### src/rtl/drum_pkg.sv
// drum_pkg: shared PSRAM geometry, access timing defaults and arbiter types
package drum_pkg;
  localparam int RAM_ADDR_W = 26;
  localparam int RAM_DATA_W = 16;
  localparam int WAIT_CYCLES_DEF = 4;
  localparam int STARVE_MAX_DEF = 3;
  typedef enum logic [2:0] {S_IDLE, S_SETUP, S_WAIT, S_CAPTURE, S_RECOVER} state_t;
  typedef enum logic {OWN_AUDIO, OWN_NOTAS} owner_t;
endpackage

### src/rtl/arbitro_ram_if.sv
// arbitro_ram_if: requester handshakes and PSRAM read bus shared by the arbiter
// audio_*/notas_*: req + addr from requesters, ack + data back
// ram_*: address, data-in and active-low strobes towards the PSRAM
// busy: arbiter is running an access
// slave: arbiter side; master: requester/RAM environment side
interface arbitro_ram_if
  import drum_pkg::*;
#(
  parameter int ADDR_W = RAM_ADDR_W,
  parameter int DATA_W = RAM_DATA_W
);
  logic audio_req;
  logic [ADDR_W-1:0] audio_addr;
  logic audio_ack;
  logic [DATA_W-1:0] audio_data;
  logic notas_req;
  logic [ADDR_W-1:0] notas_addr;
  logic notas_ack;
  logic [DATA_W-1:0] notas_data;
  logic [ADDR_W-1:0] ram_addr;
  logic [DATA_W-1:0] ram_data_in;
  logic ram_ce_n;
  logic ram_oe_n;
  logic ram_we_n;
  logic busy;
  modport slave (
    input audio_req, audio_addr, notas_req, notas_addr, ram_data_in,
    output audio_ack, audio_data, notas_ack, notas_data,
    output ram_addr, ram_ce_n, ram_oe_n, ram_we_n, busy
  );
  modport master (
    output audio_req, audio_addr, notas_req, notas_addr, ram_data_in,
    input audio_ack, audio_data, notas_ack, notas_data,
    input ram_addr, ram_ce_n, ram_oe_n, ram_we_n, busy
  );
endinterface

### src/rtl/arbitro_ram.sv
// arbitro_ram: read-only PSRAM arbiter between audio and note fetchers
// clk: 50 MHz system clock; reset: synchronous active-high
// bus (slave): requester req/addr in, ack/data out; PSRAM addr/strobes out,
//   data in; busy high whenever an access is in progress
module arbitro_ram
  import drum_pkg::*;
#(
  parameter int ADDR_W = RAM_ADDR_W,
  parameter int DATA_W = RAM_DATA_W,
  parameter int WAIT_CYCLES = WAIT_CYCLES_DEF,
  parameter int STARVE_MAX = STARVE_MAX_DEF
) (
  input logic clk,
  input logic reset,
  arbitro_ram_if.slave bus
);
  state_t state, state_nx;
  owner_t owner;
  logic [3:0] wcnt;
  logic [1:0] starve;
  logic [ADDR_W-1:0] addr_q;
  logic [DATA_W-1:0] audio_q, notas_q;
  logic grant_any, grant_notas;
  // notes only beats audio when audio is absent or has used up its streak
  always_comb begin
    grant_any = bus.audio_req || bus.notas_req;
    grant_notas = bus.notas_req && (!bus.audio_req || starve == 2'(STARVE_MAX));
    state_nx = state == S_IDLE ? (grant_any ? S_SETUP : S_IDLE) :
               state == S_SETUP ? S_WAIT :
               state == S_WAIT ? (wcnt == 4'(WAIT_CYCLES - 1) ? S_CAPTURE : S_WAIT) :
               state == S_CAPTURE ? S_RECOVER : S_IDLE;
  end
  always_ff @(posedge clk) begin
    if (reset) begin
      state <= S_IDLE;
      owner <= OWN_AUDIO;
      wcnt <= '0;
      starve <= '0;
      addr_q <= '0;
      audio_q <= '0;
      notas_q <= '0;
    end else begin
      state <= state_nx;
      wcnt <= (state == S_WAIT) ? wcnt + 4'd1 : 4'd0;
      if (state == S_IDLE && grant_any) begin
        owner <= grant_notas ? OWN_NOTAS : OWN_AUDIO;
        addr_q <= grant_notas ? bus.notas_addr : bus.audio_addr;
      end
      // a pending notes request that loses in IDLE means audio was granted
      if (state == S_IDLE)
        starve <= (grant_notas || !bus.notas_req) ? 2'd0 :
                  (starve == 2'(STARVE_MAX)) ? starve : starve + 2'd1;
      if (state == S_CAPTURE && owner == OWN_AUDIO) audio_q <= bus.ram_data_in;
      if (state == S_CAPTURE && owner == OWN_NOTAS) notas_q <= bus.ram_data_in;
    end
  end
  assign bus.ram_addr = addr_q;
  assign bus.ram_ce_n = !(state == S_SETUP || state == S_WAIT || state == S_CAPTURE);
  assign bus.ram_oe_n = !(state == S_WAIT || state == S_CAPTURE);
  assign bus.ram_we_n = 1'b1;
  assign bus.busy = state != S_IDLE;
  assign bus.audio_ack = state == S_RECOVER && owner == OWN_AUDIO;
  assign bus.notas_ack = state == S_RECOVER && owner == OWN_NOTAS;
  assign bus.audio_data = audio_q;
  assign bus.notas_data = notas_q;
endmodule

### src/flat_wrapper.sv
// flat-port wrapper written by rule: the top's interface ports become plain ports
module arbitro_ram_flat import drum_pkg::*;
#(
  parameter int ADDR_W = RAM_ADDR_W,
  parameter int DATA_W = RAM_DATA_W,
  parameter int WAIT_CYCLES = WAIT_CYCLES_DEF,
  parameter int STARVE_MAX = STARVE_MAX_DEF
)
  (clk, reset, bus_audio_req, bus_audio_addr, bus_notas_req, bus_notas_addr, bus_ram_data_in, bus_audio_ack, bus_audio_data, bus_notas_ack, bus_notas_data, bus_ram_addr, bus_ram_ce_n, bus_ram_oe_n, bus_ram_we_n, bus_busy);
  arbitro_ram_if #(.ADDR_W(ADDR_W), .DATA_W(DATA_W)) bus_i ();
  input logic clk;
  input logic reset;
  input wire logic [$bits(bus_i.audio_req)-1:0] bus_audio_req;
  input wire logic [$bits(bus_i.audio_addr)-1:0] bus_audio_addr;
  input wire logic [$bits(bus_i.notas_req)-1:0] bus_notas_req;
  input wire logic [$bits(bus_i.notas_addr)-1:0] bus_notas_addr;
  input wire logic [$bits(bus_i.ram_data_in)-1:0] bus_ram_data_in;
  output wire logic [$bits(bus_i.audio_ack)-1:0] bus_audio_ack;
  output wire logic [$bits(bus_i.audio_data)-1:0] bus_audio_data;
  output wire logic [$bits(bus_i.notas_ack)-1:0] bus_notas_ack;
  output wire logic [$bits(bus_i.notas_data)-1:0] bus_notas_data;
  output wire logic [$bits(bus_i.ram_addr)-1:0] bus_ram_addr;
  output wire logic [$bits(bus_i.ram_ce_n)-1:0] bus_ram_ce_n;
  output wire logic [$bits(bus_i.ram_oe_n)-1:0] bus_ram_oe_n;
  output wire logic [$bits(bus_i.ram_we_n)-1:0] bus_ram_we_n;
  output wire logic [$bits(bus_i.busy)-1:0] bus_busy;
  assign bus_i.audio_req = bus_audio_req;
  assign bus_i.audio_addr = bus_audio_addr;
  assign bus_i.notas_req = bus_notas_req;
  assign bus_i.notas_addr = bus_notas_addr;
  assign bus_i.ram_data_in = bus_ram_data_in;
  assign bus_audio_ack = bus_i.audio_ack;
  assign bus_audio_data = bus_i.audio_data;
  assign bus_notas_ack = bus_i.notas_ack;
  assign bus_notas_data = bus_i.notas_data;
  assign bus_ram_addr = bus_i.ram_addr;
  assign bus_ram_ce_n = bus_i.ram_ce_n;
  assign bus_ram_oe_n = bus_i.ram_oe_n;
  assign bus_ram_we_n = bus_i.ram_we_n;
  assign bus_busy = bus_i.busy;
  arbitro_ram #(.ADDR_W(ADDR_W), .DATA_W(DATA_W), .WAIT_CYCLES(WAIT_CYCLES), .STARVE_MAX(STARVE_MAX)) u_core (.clk(clk), .reset(reset), .bus(bus_i));
endmodule
### config.mk
export PLATFORM = ihp-sg13g2
export DESIGN_NAME = arbitro_ram_flat
export DESIGN_NICKNAME = d
export VERILOG_FILES = /design/src/rtl/drum_pkg.sv /design/src/rtl/arbitro_ram_if.sv /design/src/rtl/arbitro_ram.sv /design/src/flat_wrapper.sv
export SDC_FILE = /design/constraint.sdc
export NUM_CORES = 1
export LEC_CHECK = 0
export BUFFER_PORTS_ARGS = -buffer_cell sg13g2_buf_2
export CAP_MARGIN = 10
export CORE_UTILIZATION = 41
export DETAILED_ROUTE_END_ITERATION = 12
export GPL_TIMING_DRIVEN = 0
export PLACE_DENSITY = 0.78
export SETUP_SLACK_MARGIN = 0.15
export SLEW_MARGIN = 20
export SYNTH_ARGS = -nofsm -noshare
export SYNTH_HDL_FRONTEND = slang
export SYNTH_SLANG_ARGS = --single-unit
### constraint.sdc
create_clock -name clk -period 1.4 [get_ports clk]
set_clock_uncertainty 0.15 [all_clocks]
set_input_delay 0 -clock clk [delete_from_list [all_inputs] [get_ports clk]]
set_output_delay 0 -clock clk [all_outputs]
set_load 0.05 [all_outputs]
==> out/summary.md, run 1 <==
The congestion estimate from routability-driven global placement came to 0.580. For this design the total switching power over the nets is 1.51 mW. Buffers placed on the I/O ports in this run total 133. The tools report the critical path launch point type as a flip-flop.

The initial core utilization is 0.420, and the fraction of layout instances using a drive strength above 1 is 0.427. The count of endpoints failing hold in the final timing report is 0, and the H-tree depth reported by CTS is 4. The share of the synthesized area in compound gates (AO/OA/AOI/OAI) is 0.139, and the number of warnings printed during yosys synthesis is 1. The first detailed-routing pass ran for 5 iterations.

Count of filler cells inserted in the layout: 551. 136 I/O pins were placed. Leakage power: 369 nW. Total instance count after detailed placement: 569. The cell type with the largest total area after synthesis is sg13g2_dfrbpq_1.

At the pin with the least slew margin, the transition time is 0.275 ns. The number of antenna violations at the first check in global routing is 0. The detail route stage leaves a number of antenna-violating nets equal to 0. The ratio of final minimum period to clock period is 0.973, and the fraction of synthesized cell area taken by the top area cell type is 0.533.

The main combinational cell family by area after synthesis was simple AND/OR/NAND/NOR gates. The tools report the max-fanout violation count as 1. The tools report the clock tree root buffer cell as sg13g2_buf_4. The combinational fraction of design power is 0.273, and the post-synthesis sequential area ratio is 0.533. The die outline height is 158 µm. Across all setup checks in the final design, the least slack found is 0.0380 ns. The clock net in this run drives a total of 68 sinks. The repair_antennas step left the layout with diodes totalling 0. Dividing the detail-routed wire length by the instance count gives 30.0 µm. Synthesized-area fraction occupied by and/or/nand/nor cells: 0.259.

The total number of placement rows was 32; the total Metal3 wirelength after detailed routing was 8510 µm. TritonCTS built the clock tree. The gate count of the mapped netlist is 344, and the xor and xnor area share after synthesis is 0.00929.

The run gives 0.890 as the headroom to the max-slew limit. After the flow finishes, the layout carries non-filler instances totaling 715. The tightest hold path in the finished design has a slack of 0.0751 ns. The switching part of the total is 0.250, and the number of max-cap violations is 0.

The mean cell area of the mapped netlist was 18.2 µm²; the remaining global-route overflow was 0. Adding up every negative setup slack in the final design gives 0 ns. The number of endpoints failing setup at the final stage is 0, and the area enclosed by the die boundary is 25100 µm².

The logs give 0.245 for the fraction of power consumed by the clock network and 1.41 ns for the arrival time at the worst endpoint. The tools report the global-route total usage across every layer as 0.103. Via count of the first global-routing pass: 3902.

Sequential share of power: 0.482. The synthesis-to-finish area growth was 75.9%. After legalization and detailed placement, the total HPWL measured 12000 µm. Prior to clock tree synthesis, the placed netlist has a worst setup slack of -0.215 ns.

After layout, the design draws a total of 6.04 mW. The core area came out at 14900 µm². The path class of the tightest hold or removal check is in -> reg. The most used flip-flop cell after synthesis is sg13g2_dfrbpq_1. The worst ir drop on vdd is 0.00864 V, and the achievable clock frequency is 0.734 GHz.

The first-pass GRT wire length is 29000 µm, and the floorplan die width is 158 µm. After synthesis the cells add up to 6250 µm². For the maximum number of pins on one net before global-route repair, the log shows 17. The logs give 412 for the starting DRC count in detailed routing and 10700 µm for the Metal2 layer wirelength in the final routing.

The final reports fail on max-fanout violations. The flow ran to the end, but the final reports show violations. The worst setup path is of the reg -> reg kind.

The total wire length after detailed routing was 21400 µm. Counting flops and latches in the post-synthesis netlist gives 68. The clock slew at the register clock pins of the worst setup and hold paths came out at 0.03 ns. Portion of netlist area occupied by mux cells: 0.

The routed layout has 4094 vias. Of all nets on the critical path, the largest fanout is 5. Category of the worst setup path capture point: a flip-flop. The netlist uses 28 different library cells.

Sorting the synthesized cells by area gives the leading types as sg13g2_dfrbpq_1 (53%), sg13g2_a221oi_1 (6.0%), sg13g2_nand2_1 (5.8%). For the worst-skew pair, the clock arrives at the later sink with an insertion delay of 0.33 ns. Internal power comes to 4.53 mW. Setup repair after global routing could not meet its margin everywhere. After detailed routing, the number of vias per cell comes to 5.73. The cell area power density came out at 550 nW/µm². TritonCTS created 17 clock buffers. For this run, design rule violations remaining after detail routing come to 0. The run gives 2190 µm as the Metal4 wire length.

Max-slew violation count: 0. For the well tap count, the log shows 0. The tools report the data required time at the worst endpoint as 1.45 ns.

No sink is reached through more buffers than the 2 on the longest clock path. The clock period minus final worst setup slack works out to 1.36 ns. The final layout contains 777 nets.
==> power by group through the flow <==
stage | Combinational (mW) | Sequential, mW | Clock (mW)
final | 1.65 | 2.91 | 1.48
after global routing | 1.73 | 2.92 | 1.58
after CTS | 1.23 | 2.89 | 1.49
after detailed placement | 0.981 | 2.92 | 0
after global placement | 0.935 | 2.91 | 0
after floorplan | 0.426 | 3.14 | 0
==> registers in the layout (all words and copies together) (netlist names) <==
| name | cells |
|---|---|
| u_core.starve | 2 |
| u_core.wcnt | 4 |
| u_core.owner | 1 |
| u_core.bus.audio_data | 16 |
| u_core.bus.notas_data | 16 |
| u_core.state | 3 |
| u_core.bus.ram_addr | 26 |
==> synthesized netlist by cell type, types with 2 or more instances <==
cell type        instances
sg13g2_dfrbpq_1         68
sg13g2_nand2_1          50
sg13g2_nor2_1           33
sg13g2_and2_1           27
sg13g2_a221oi_1         26
sg13g2_a21oi_2          21
sg13g2_nor3_2           21
sg13g2_nand2_2          20
sg13g2_a21oi_1          15
sg13g2_buf_1            12
sg13g2_nor3_1            7
sg13g2_buf_4             6
sg13g2_buf_8             5
sg13g2_inv_1             5
sg13g2_buf_2             4
sg13g2_o21ai_1           4
sg13g2_nor2_2            3
sg13g2_nor4_1            3
sg13g2_xor2_1            3
sg13g2_nand3b_1          2
sg13g2_or2_1             2
==> layer usage <==
metal	share of wire	track usage
Metal3	0.40	0.147
Metal5	0.00033	0
Metal4	0.10	0.0118
Metal2	0.50	0.270
==> area by class of cell <==
| type | count | area (µm²) | area share |
|---|---|---|---|
| buffer | 27 | 446 | 0.0406 |
| tie | 69 | 501 | 0.0456 |
| clock inverter | 12 | 65.3 | 0.00594 |
| multi-input combinational | 242 | 2700 | 0.246 |
| timing repair buffer | 274 | 3510 | 0.319 |
| sequential | 68 | 3340 | 0.304 |
| clock buffer | 17 | 392 | 0.0357 |
| inverter | 6 | 38.1 | 0.00347 |
==> stage by stage <==
step           cell area (µm²)   util
2_1_floorplan             6740      -
3_3_place_gp              7950  0.535
3_5_place_dp              8120  0.547
4_1_cts                  10100  0.681
5_1_grt                  11000  0.739
6_report                 11000  0.739
==> worst max-delay path, cell delays in order, from the launching register on <==
cell and delay [ns]:
sg13g2_dfrbpq_2 0.19, sg13g2_buf_8 0.07, sg13g2_buf_1 0.07, sg13g2_nand3b_1 0.09, sg13g2_buf_4 0.09, sg13g2_buf_1 0.07
sg13g2_or2_1 0.13, sg13g2_buf_8 0.09, sg13g2_buf_1 0.08, sg13g2_buf_8 0.08, sg13g2_nand2_1 0.04, sg13g2_a21oi_1 0.07
==> what timing repair did <==
action	4_1_cts	5_1_grt
hold endpoints to repair	63	0
resized for setup	39	88
hold buffers	72	0
setup endpoints to repair	44	57
setup buffers	26	19
cloned	0	0
pin swaps	35	20
==> final timing paths <==
check	slack, ns	to	startpoint	depth (start not counted)
min reg2reg	0.15	u_core.bus.audio_data[15]	u_core.bus.audio_data[15]	2
max	0.04	u_core.bus.notas_data[1]	u_core.state[1]	11
max reg2reg	0.04	u_core.bus.notas_data[1]	u_core.state[1]	11
min	0.08	u_core.bus.audio_data[14]	bus_ram_data_in[14]	4
==> placed cells by master (no fill, tap or decap) <==
master	instances
sg13g2_or4_1	1
sg13g2_o21ai_1	4
sg13g2_dfrbpq_2	5
sg13g2_a21oi_1	10
sg13g2_nand2_1	31
sg13g2_xnor2_1	1
sg13g2_dfrbpq_1	63
sg13g2_inv_1	17
sg13g2_nor4_1	3
sg13g2_or2_1	2
sg13g2_buf_16	10
sg13g2_buf_2	137
sg13g2_nand3b_1	2
sg13g2_inv_4	1
sg13g2_nor2_1	26
sg13g2_and2_1	27
sg13g2_a21o_1	1
sg13g2_buf_8	43
sg13g2_buf_4	7
sg13g2_a21oi_2	26
sg13g2_nand3_1	1
sg13g2_nand2_2	39
sg13g2_nand2b_2	1
sg13g2_tiehi	69
sg13g2_a221oi_1	26
sg13g2_nor3_2	26
sg13g2_nor3_1	2
sg13g2_xor2_1	3
sg13g2_buf_1	49
sg13g2_dlygate4sd3_1	72
sg13g2_nor2_2	10
==> cell families after synthesis <==
logic type                count (synthesis)
DFF                                      68
AOI/OAI and AO/OA                        67
and+or+nand+nor                         171
buffers and inverters                    33
xor gates and xnor gates                  4
other                                     1
Note: power is estimated with default switching activity, not from simulation.
==> run 2, diff against run 1 <==
--- a/config.mk
+++ b/config.mk
@@ -5,6 +5,7 @@
 export SDC_FILE = /design/constraint.sdc
 export NUM_CORES = 1
 export LEC_CHECK = 0
+export ABC_AREA = 1
 export BUFFER_PORTS_ARGS = -buffer_cell sg13g2_buf_2
 export CAP_MARGIN = 10
 export CORE_UTILIZATION = 41
==> run 2 against run 1 <==
Net effect:
- the run still ends with max-fanout violations unresolved
- power decreased by 10%
- count of clock-buffer cells in the layout is the same
- sequential share of layout area is 2.1 points higher
- synthesized cell count increased by 20%
- hold slack worse by 0.017 ns
- cell area is 6.5% lower
- non-clock buffer count is 26 lower
- worst setup slack gained 0.12 ns
- first-iteration DRC count decreased by 26%
- critical endpoint is now u_core.bus.ram_addr[17]
- largest cell class unchanged
==> out/summary.md, run 2 <==
The flow ran to the end, but the final reports show violations. The checks that failed: max-fanout violations. Summed over all cells, the static leakage comes to 395 nW.

On the final layout, the worst hold slack is 0.0578 ns. The library cell used most frequently in the layout, excluding fill and tap cells, is sg13g2_buf_2. The die outline height is 160 µm, and the final routed DRC violation total is 0. The post-synthesis sequential area ratio is 0.523. The initial core utilization was 0.424. Synthesis-to-finish area growth: 61.4%. Detailed routing inserted a total of 3893 vias.

The Metal2 layer wirelength in the final routing is 10100 µm, and the cell area power density is 527 nW/µm². The number of vias per cell after detailed routing was 5.14. The ratio of final minimum period to clock period is 0.889.

Wire segments on Metal4 add up to 1270 µm in the final route. No sink is reached through more buffers than the 2 on the longest clock path. Setup repair after global routing left no endpoint under its margin.

Counting the fill cells in the layout gives 682. For the final weighted congestion of routability-driven global placement, the log shows 0.549. After clock tree synthesis, the clock-pin slew on the worst setup and hold paths is 0.03 ns. Synthesis produced 412 cells. The sequential cells in the finished layout cover a total of 3340 µm².

The fraction of layout instances using a drive strength above 1 works out to 0.281. STA puts the critical path data required time at 1.46 ns. The register with the most flip-flops in the layout has 26 of them. The well tap count is 0.

Prior to clock tree synthesis, the placed netlist has a worst setup slack of 0.00282 ns. The via count of the first global-routing pass was 3931; the first-pass GRT wire length was 26600 µm. In this run the worst path has a maximum fanout of 8.

The logs give 1 for the number of warnings printed during yosys synthesis and 12200 µm for the post-detailed-placement half-perimeter wirelength. Traced cell by cell, the critical path runs through dlygate4sd3_1 -> buf_2 -> buf_2 -> buf_2 -> buf_2 -> buf_1 -> nand3_1 -> nand2_2 -> nor2b_1 -> nor2_1. The setup TNS after final layout was 0 ns.

In the post-synthesis netlist, the biggest area contributors are sg13g2_dfrbpq_1 (52%), sg13g2_nand2_1 (10%), sg13g2_nor2b_1 (8.7%). The tools report the detailed-router iteration count before antenna repair as 4. The later pin in the worst-skew pair is clocked with a latency of 0.33 ns.

Setup violations remaining at the end of the flow were counted as 0. In this run the clock root is driven by a sg13g2_buf_4. The logs give 0 for the antenna diode instance count and 25500 µm² for the area enclosed by the die boundary. The tools report the headroom to the max-slew limit as 0.921. The worst ir drop on vdd was 0.0146 V. The total Metal3 wirelength after detailed routing came out at 6550 µm.

The logs give 0 for the number of antenna violations at the first check in global routing and 136 for the number of ports placed on the die boundary. The mean cell area of the mapped netlist came out at 15.5 µm². Max-fanout violation count: 1.

Entering global routing, the biggest net connects 17 pins. Timing would allow up to 0.803 GHz. After layout, the worst setup slack is 0.155 ns. Fraction of synthesized cell area taken by the top area cell type: 0.523.

The count of endpoints failing hold in the final timing report was 0. Once detail routing completed, the nets flagged for antenna violations numbered 0. Input and output buffers added on the ports amount to 134.

STA classifies the critical path startpoint as a primary input. Leaving out fill and tap cells, the most frequent cells in the layout are sg13g2_buf_2 (143), sg13g2_nand2_1 (84), sg13g2_dlygate4sd3_1 (78). The global-route total usage across every layer was 0.0931; the total wire length after detailed routing was 17900 µm.

The tools report the total power after layout as 5.41 mW. The most prevalent standard cell on the critical path was sg13g2_buf_2. For the finished layout, the period the worst path requires is 1.24 ns. For this block, the initial DRC count from the detailed router was 303.

The highest cell delay on the worst timing path came out at 0.36 ns. In this run the worst hold path is classified as in -> reg. Across the run, the number of max-cap violations was 0. Data on the critical path arrives at its endpoint at 1.30 ns. TritonCTS built the clock tree. In the synthesized netlist the dominant register cell turns out to be sg13g2_dfrbpq_1. STA classifies the critical path endpoint as a flip-flop. The area of combinational cells with multiple inputs is 2480 µm², and the cell area after technology mapping is 6370 µm².

The unique cell type count in the Yosys netlist was 20; the mean routed wirelength per cell was 23.6 µm. Row generation in the floorplan step produced 32 rows. Summed over all instances, the cell type with the most area after synthesis is sg13g2_dfrbpq_1. Counting the buffers created by CTS gives 17. sg13g2_nand2_1 is the most common cell in the netlist. CTS built an H-tree with a depth of 4. The remaining global-route overflow was 0.

The run gives 15000 µm² as the core area. For the total number of nets in the final design, the log shows 819. The synthesized design contains 68 register bits.

Cell with the largest stage delay on the worst path: sg13g2_dlygate4sd3_1. The run gives 68 as the clock sink count. The max-slew violation count was 0. Counting instances in the post-synthesis netlist gives the leading cell types as sg13g2_nand2_1 (90), sg13g2_dfrbpq_1 (68), sg13g2_nor2b_1 (61), sg13g2_o21ai_1 (61), sg13g2_nor2_1 (32). For the pin with the worst max-slew slack, the measured transition is 0.199 ns. The worst setup path is of the in -> reg kind. The floorplan die width was 160 µm.
run 2: cell count changes in the layout (fill, tap and decap cells not counted), sizes merged, moves of 6 or more:
cell / before / now
buf: 246 / 214
and2: 27 / 0
nand2: 70 / 93
nand3: 1 / 27
a21oi: 36 / 2
a221oi: 26 / 0
nor3: 28 / 10
o21ai: 4 / 61
nor2b: 0 / 61
inv: 18 / 36
dlygate4sd3: 72 / 78
run 2: cell families after synthesis:
logic type             synth area share
DFF                               0.523
buffers and inverters            0.0906
other                           0.00114
and+or+nand+nor                   0.296
AOI/OAI and AO/OA                0.0897
run 2: final timing paths:
| check | cells after the start | slack [ns] | start | to |
|---|---|---|---|---|
| setup reg to reg | 10 | 0.18 | u_core.starve[0] | u_core.bus.ram_addr[17] |
| hold reg to reg | 1 | 0.12 | u_core.wcnt[0] | u_core.wcnt[0] |
| hold / removal | 3 | 0.06 | reset | u_core.state[1] |
| setup / recovery | 10 | 0.16 | bus_notas_req | u_core.bus.ram_addr[17] |
run 2: power by group:
group / total [mW] / switching, mW / internal (mW)
clock: 1.46 / 0.570 / 0.885
sequential: 2.87 / 0.0572 / 2.81
combinational: 1.08 / 0.596 / 0.488
total: 5.41 / 1.22 / 4.19
run 2: metal layers:
| metal | vias up | track usage | part of all wire |
|---|---|---|---|
| Metal5 | - | 0 | 0 |
| Metal4 | 0 | 0.0105 | 0.071 |
| Metal3 | 183 | 0.125 | 0.37 |
| Metal2 | 1728 | 0.254 | 0.56 |
| Metal1 | 1982 | - | - |
run 2: metrics by stage:
| stage | instance area, µm² | std cells | utilization |
|---|---|---|---|
| floorplan | 6860 | 480 | - |
| global placement | 8080 | 614 | 0.537 |
| detailed placement | 8260 | 639 | 0.549 |
| CTS | 10100 | 750 | 0.671 |
| global route | 10300 | 757 | 0.684 |
| finish | 10300 | 757 | 0.684 |
run 2: worst max-delay path, delay by kind of cell:
family,cells,cell delay (ns)
and+or+nand+nor,4,0.36
buffers and inverters,6,0.95
run 2: final cells by class:
cell class / count / area share
plain buffers: 27 / 0.0447
clock inverters: 12 / 0.00635
multi-input cells: 292 / 0.242
tie cells: 69 / 0.0487
flip-flops and latches: 68 / 0.325
clock buffers: 17 / 0.0381
repair buffers: 248 / 0.283
inverters: 24 / 0.0129
run 2: repair_timing:
item | 4_1_cts | 5_1_grt
hold buffers | 78 | 0
endpoints found under the hold margin | 67 | 0
pin swaps | 2 | 5
gates resized for setup | 16 | 29
setup buffers | 4 | 7
setup endpoints to repair | 54 | 46
==> run 3, diff against run 2 <==
--- a/config.mk
+++ b/config.mk
@@ -8,10 +8,12 @@
 export ABC_AREA = 1
 export BUFFER_PORTS_ARGS = -buffer_cell sg13g2_buf_2
 export CAP_MARGIN = 10
+export CORE_MARGIN = 20
 export CORE_UTILIZATION = 41
 export DETAILED_ROUTE_END_ITERATION = 12
 export GPL_TIMING_DRIVEN = 0
 export PLACE_DENSITY = 0.78
+export RECOVER_POWER = 100
 export SETUP_SLACK_MARGIN = 0.15
 export SLEW_MARGIN = 20
 export SYNTH_ARGS = -nofsm -noshare
==> run 3 against run 2 <==
Net effect:
- sequential share of layout area grew 0.54 points
- global-route usage hardly changed
- core utilization shrank 1.1 points
- the flow still finishes with violations (max-fanout violations)
- combinational power down 4%
==> out/summary.md, run 3 (same netlist as run 2, synthesis figures left out) <==
Across the run, the number of max-cap violations was 0. Ratio of final minimum period to clock period: 0.888. For the worst-skew pair, the clock arrives at the later sink with an insertion delay of 0.33 ns. Headroom to the max-slew limit: 0.898. The signal on the critical path passes through nand2_1 -> nor3_2 -> buf_8 -> buf_8 -> buf_2 -> o21ai_1 -> nor2b_1. Summed over all failing endpoints, the final setup total negative slack is 0 ns. Counting cells, the worst reg-to-reg path comes to 7. The register with the most flip-flops in the layout has 26 of them. The data required time at the worst endpoint was 1.45 ns; the maximum number of pins on one net before global-route repair was 17. The run gives 4 as the detailed-router iteration count before antenna repair.

Cell with the largest stage delay on the worst path: sg13g2_dfrbpq_2. Input and output buffers added on the ports amount to 134. The remaining global-route overflow is 0. The category of the worst setup path capture point was a flip-flop. The routed design uses 1200 µm of Metal4 wire.

The worst min-delay path category was in -> reg. The run gives 0 as the count of endpoints failing hold in the final timing report. The tools report the max-fanout violation count as 1. Most common cell after layout, fill and taps aside: sg13g2_nand2_1.

For the total power after layout, the log shows 5.37 mW. The max-slew violation count is 0. The floorplan has 32 rows. Detailed placement finished with a half-perimeter wire length of 12800 µm.

Tap insertion was completed with 0 tapcells. The tree is rooted in a sg13g2_buf_4. At the end of routability-driven placement, the weighted congestion stood at 0.547.

Timing analysis after detailed placement gives a worst setup slack of -0.0131 ns. The endpoint of the lowest-slack register-to-register path was u_core.bus.audio_data[3]. The final reports fail on max-fanout violations. The mean routed wirelength per cell was 24.3 µm.

For this block, the routed nets add up to 18500 µm of wire. The number of ports placed on the die boundary is 136. Die outline height: 165 µm.

The longest clock path from root to sink contains 2 buffers. The Metal2 layer wirelength in the final routing was 10300 µm. Setup repair after global routing left no endpoint under its margin. First-pass GRT wire length: 27700 µm. The leakage power was 391 nW; the number of antenna violations at the first check in global routing was 0. The clock sink count came out at 68. The run gives 0.672 as the final core utilization.

The top cell types in the final layout, fill and taps aside, are sg13g2_nand2_1 (89), sg13g2_buf_2 (85), sg13g2_buf_1 (85). The run gives 0 as the remaining antenna violation count. The clock slew at the register clock pins of the worst setup and hold paths was 0.03 ns. For the pin with the worst max-slew slack, the measured transition is 0.257 ns. The worst ir drop on vdd is 0.0101 V, and the fraction of layout instances using a drive strength above 1 is 0.189.

After the last flow step, the layout net total stands at 820. Along the worst hold path, the cell count comes to 3. The startpoint identified for the worst register-to-register timing path is u_core.state[1]. The largest single stage delay on the critical path is 0.22 ns. Across all register-to-register paths, the minimum setup slack is 0.16 ns.

After layout, the minimum clock period comes to 1.24 ns. The run gives 4 as the H-tree depth reported by CTS. The achievable clock frequency is 0.804 GHz, and the total clock buffers created by CTS is 17. Setup violations remaining at the end of the flow were counted as 0. The worst hold path terminates at u_core.state[2]. The cell that appears most often on the critical path is sg13g2_buf_8. Detailed routing placed a total of 6910 µm of wire on Metal3. The critical path launch point type is a flip-flop.

Number of vias in the routed layout: 3879. The run finished, with violations left. The floorplan step defined a die boundary enclosing 27100 µm².

The die is 165 µm wide. In the post-route analysis, the smallest setup slack over all paths is 0.157 ns. For the worst setup path, the data arrival time is 1.30 ns. The start-to-end type of the worst setup path is reg -> reg.

Using the TritonRoute via totals, the vias-per-cell ratio works out to 5.12. The global-route total usage across every layer was 0.0930. The run gives 0.424 as the initial core utilization. The tools report the origin of the worst min-delay path as reset. The starting DRC count in detailed routing is 307. The tools report the via count of the first global-routing pass as 3947. The antenna diode instance count is 0, and the final routed DRC violation total is 0. In this run the worst path has a maximum fanout of 8. TritonCTS built the clock tree. The cell area power density is 531 nW/µm², and the core area is 15000 µm².

On the final layout, the worst hold slack is 0.0495 ns. From synthesis to final layout, the design area changed by 58.7%.
run 3: cell count changes in the layout (fill, tap and decap cells not counted), sizes merged:
cell / before / now
buf: 214 / 215
run 3: cell type report:
cell class | instances | area [µm²]
buffer | 27 | 459
clock buffer | 17 | 392
clock inverter | 12 | 65.3
fill | 741 | 4930
inverter | 24 | 131
multi-input combinational | 292 | 2460
sequential | 68 | 3340
tie | 69 | 501
timing repair buffer | 249 | 2760
run 3: what timing repair did:
| item | 4_1_cts | 5_1_grt |
|---|---|---|
| resized for setup | 17 | 18 |
| hold buffers | 78 | 0 |
| setup buffers | 4 | 8 |
| endpoints found under the setup margin | 54 | 54 |
| hold endpoints to repair | 67 | 0 |
| pin swaps | 2 | 1 |
run 3: layer usage:
metal,vias up,GRT usage,part of all wire
Metal1,1983,-,-
Metal5,-,0,0
Metal3,135,0.124,0.37
Metal2,1761,0.256,0.56
Metal4,0,0.00799,0.065
run 3: how the worst max path moves through the flow:
stage                                to  depth (start not counted)             start
3_5_place_dp    u_core.bus.ram_addr[24]                         10  u_core.starve[0]
6_report       u_core.bus.audio_data[3]                          7   u_core.state[1]
3_3_place_gp   u_core.bus.audio_data[4]                          5   u_core.state[1]
2_1_floorplan    u_core.bus.ram_addr[0]                          8   u_core.state[0]
4_1_cts         u_core.bus.ram_addr[24]                          9   u_core.state[0]
5_1_grt         u_core.bus.ram_addr[14]                          9   u_core.state[2]
run 3: worst max-delay path: cells and delay by family, from the launching register on:
family / cells / cell delay (ns)
AO/OA/AOI/OAI: 1 / 0.08
buffers and inverters: 3 / 0.31
flip-flops: 1 / 0.22
AND/OR/NAND/NOR: 3 / 0.35
run 3: report_power, final:
part           switching (mW)  total (mW)  internal (mW)
registers              0.0544        2.87           2.81
logic                   0.590        1.04          0.447
clock network           0.578        1.46          0.887
run 3: stage by stage:
| step | cell area [µm²] | std cells |
|---|---|---|
| 6_report | 10100 | 758 |
| 5_1_grt | 10100 | 758 |
| 4_1_cts | 10100 | 750 |
| 3_5_place_dp | 8260 | 639 |
| 3_3_place_gp | 8080 | 614 |
| 2_1_floorplan | 6860 | 480 |
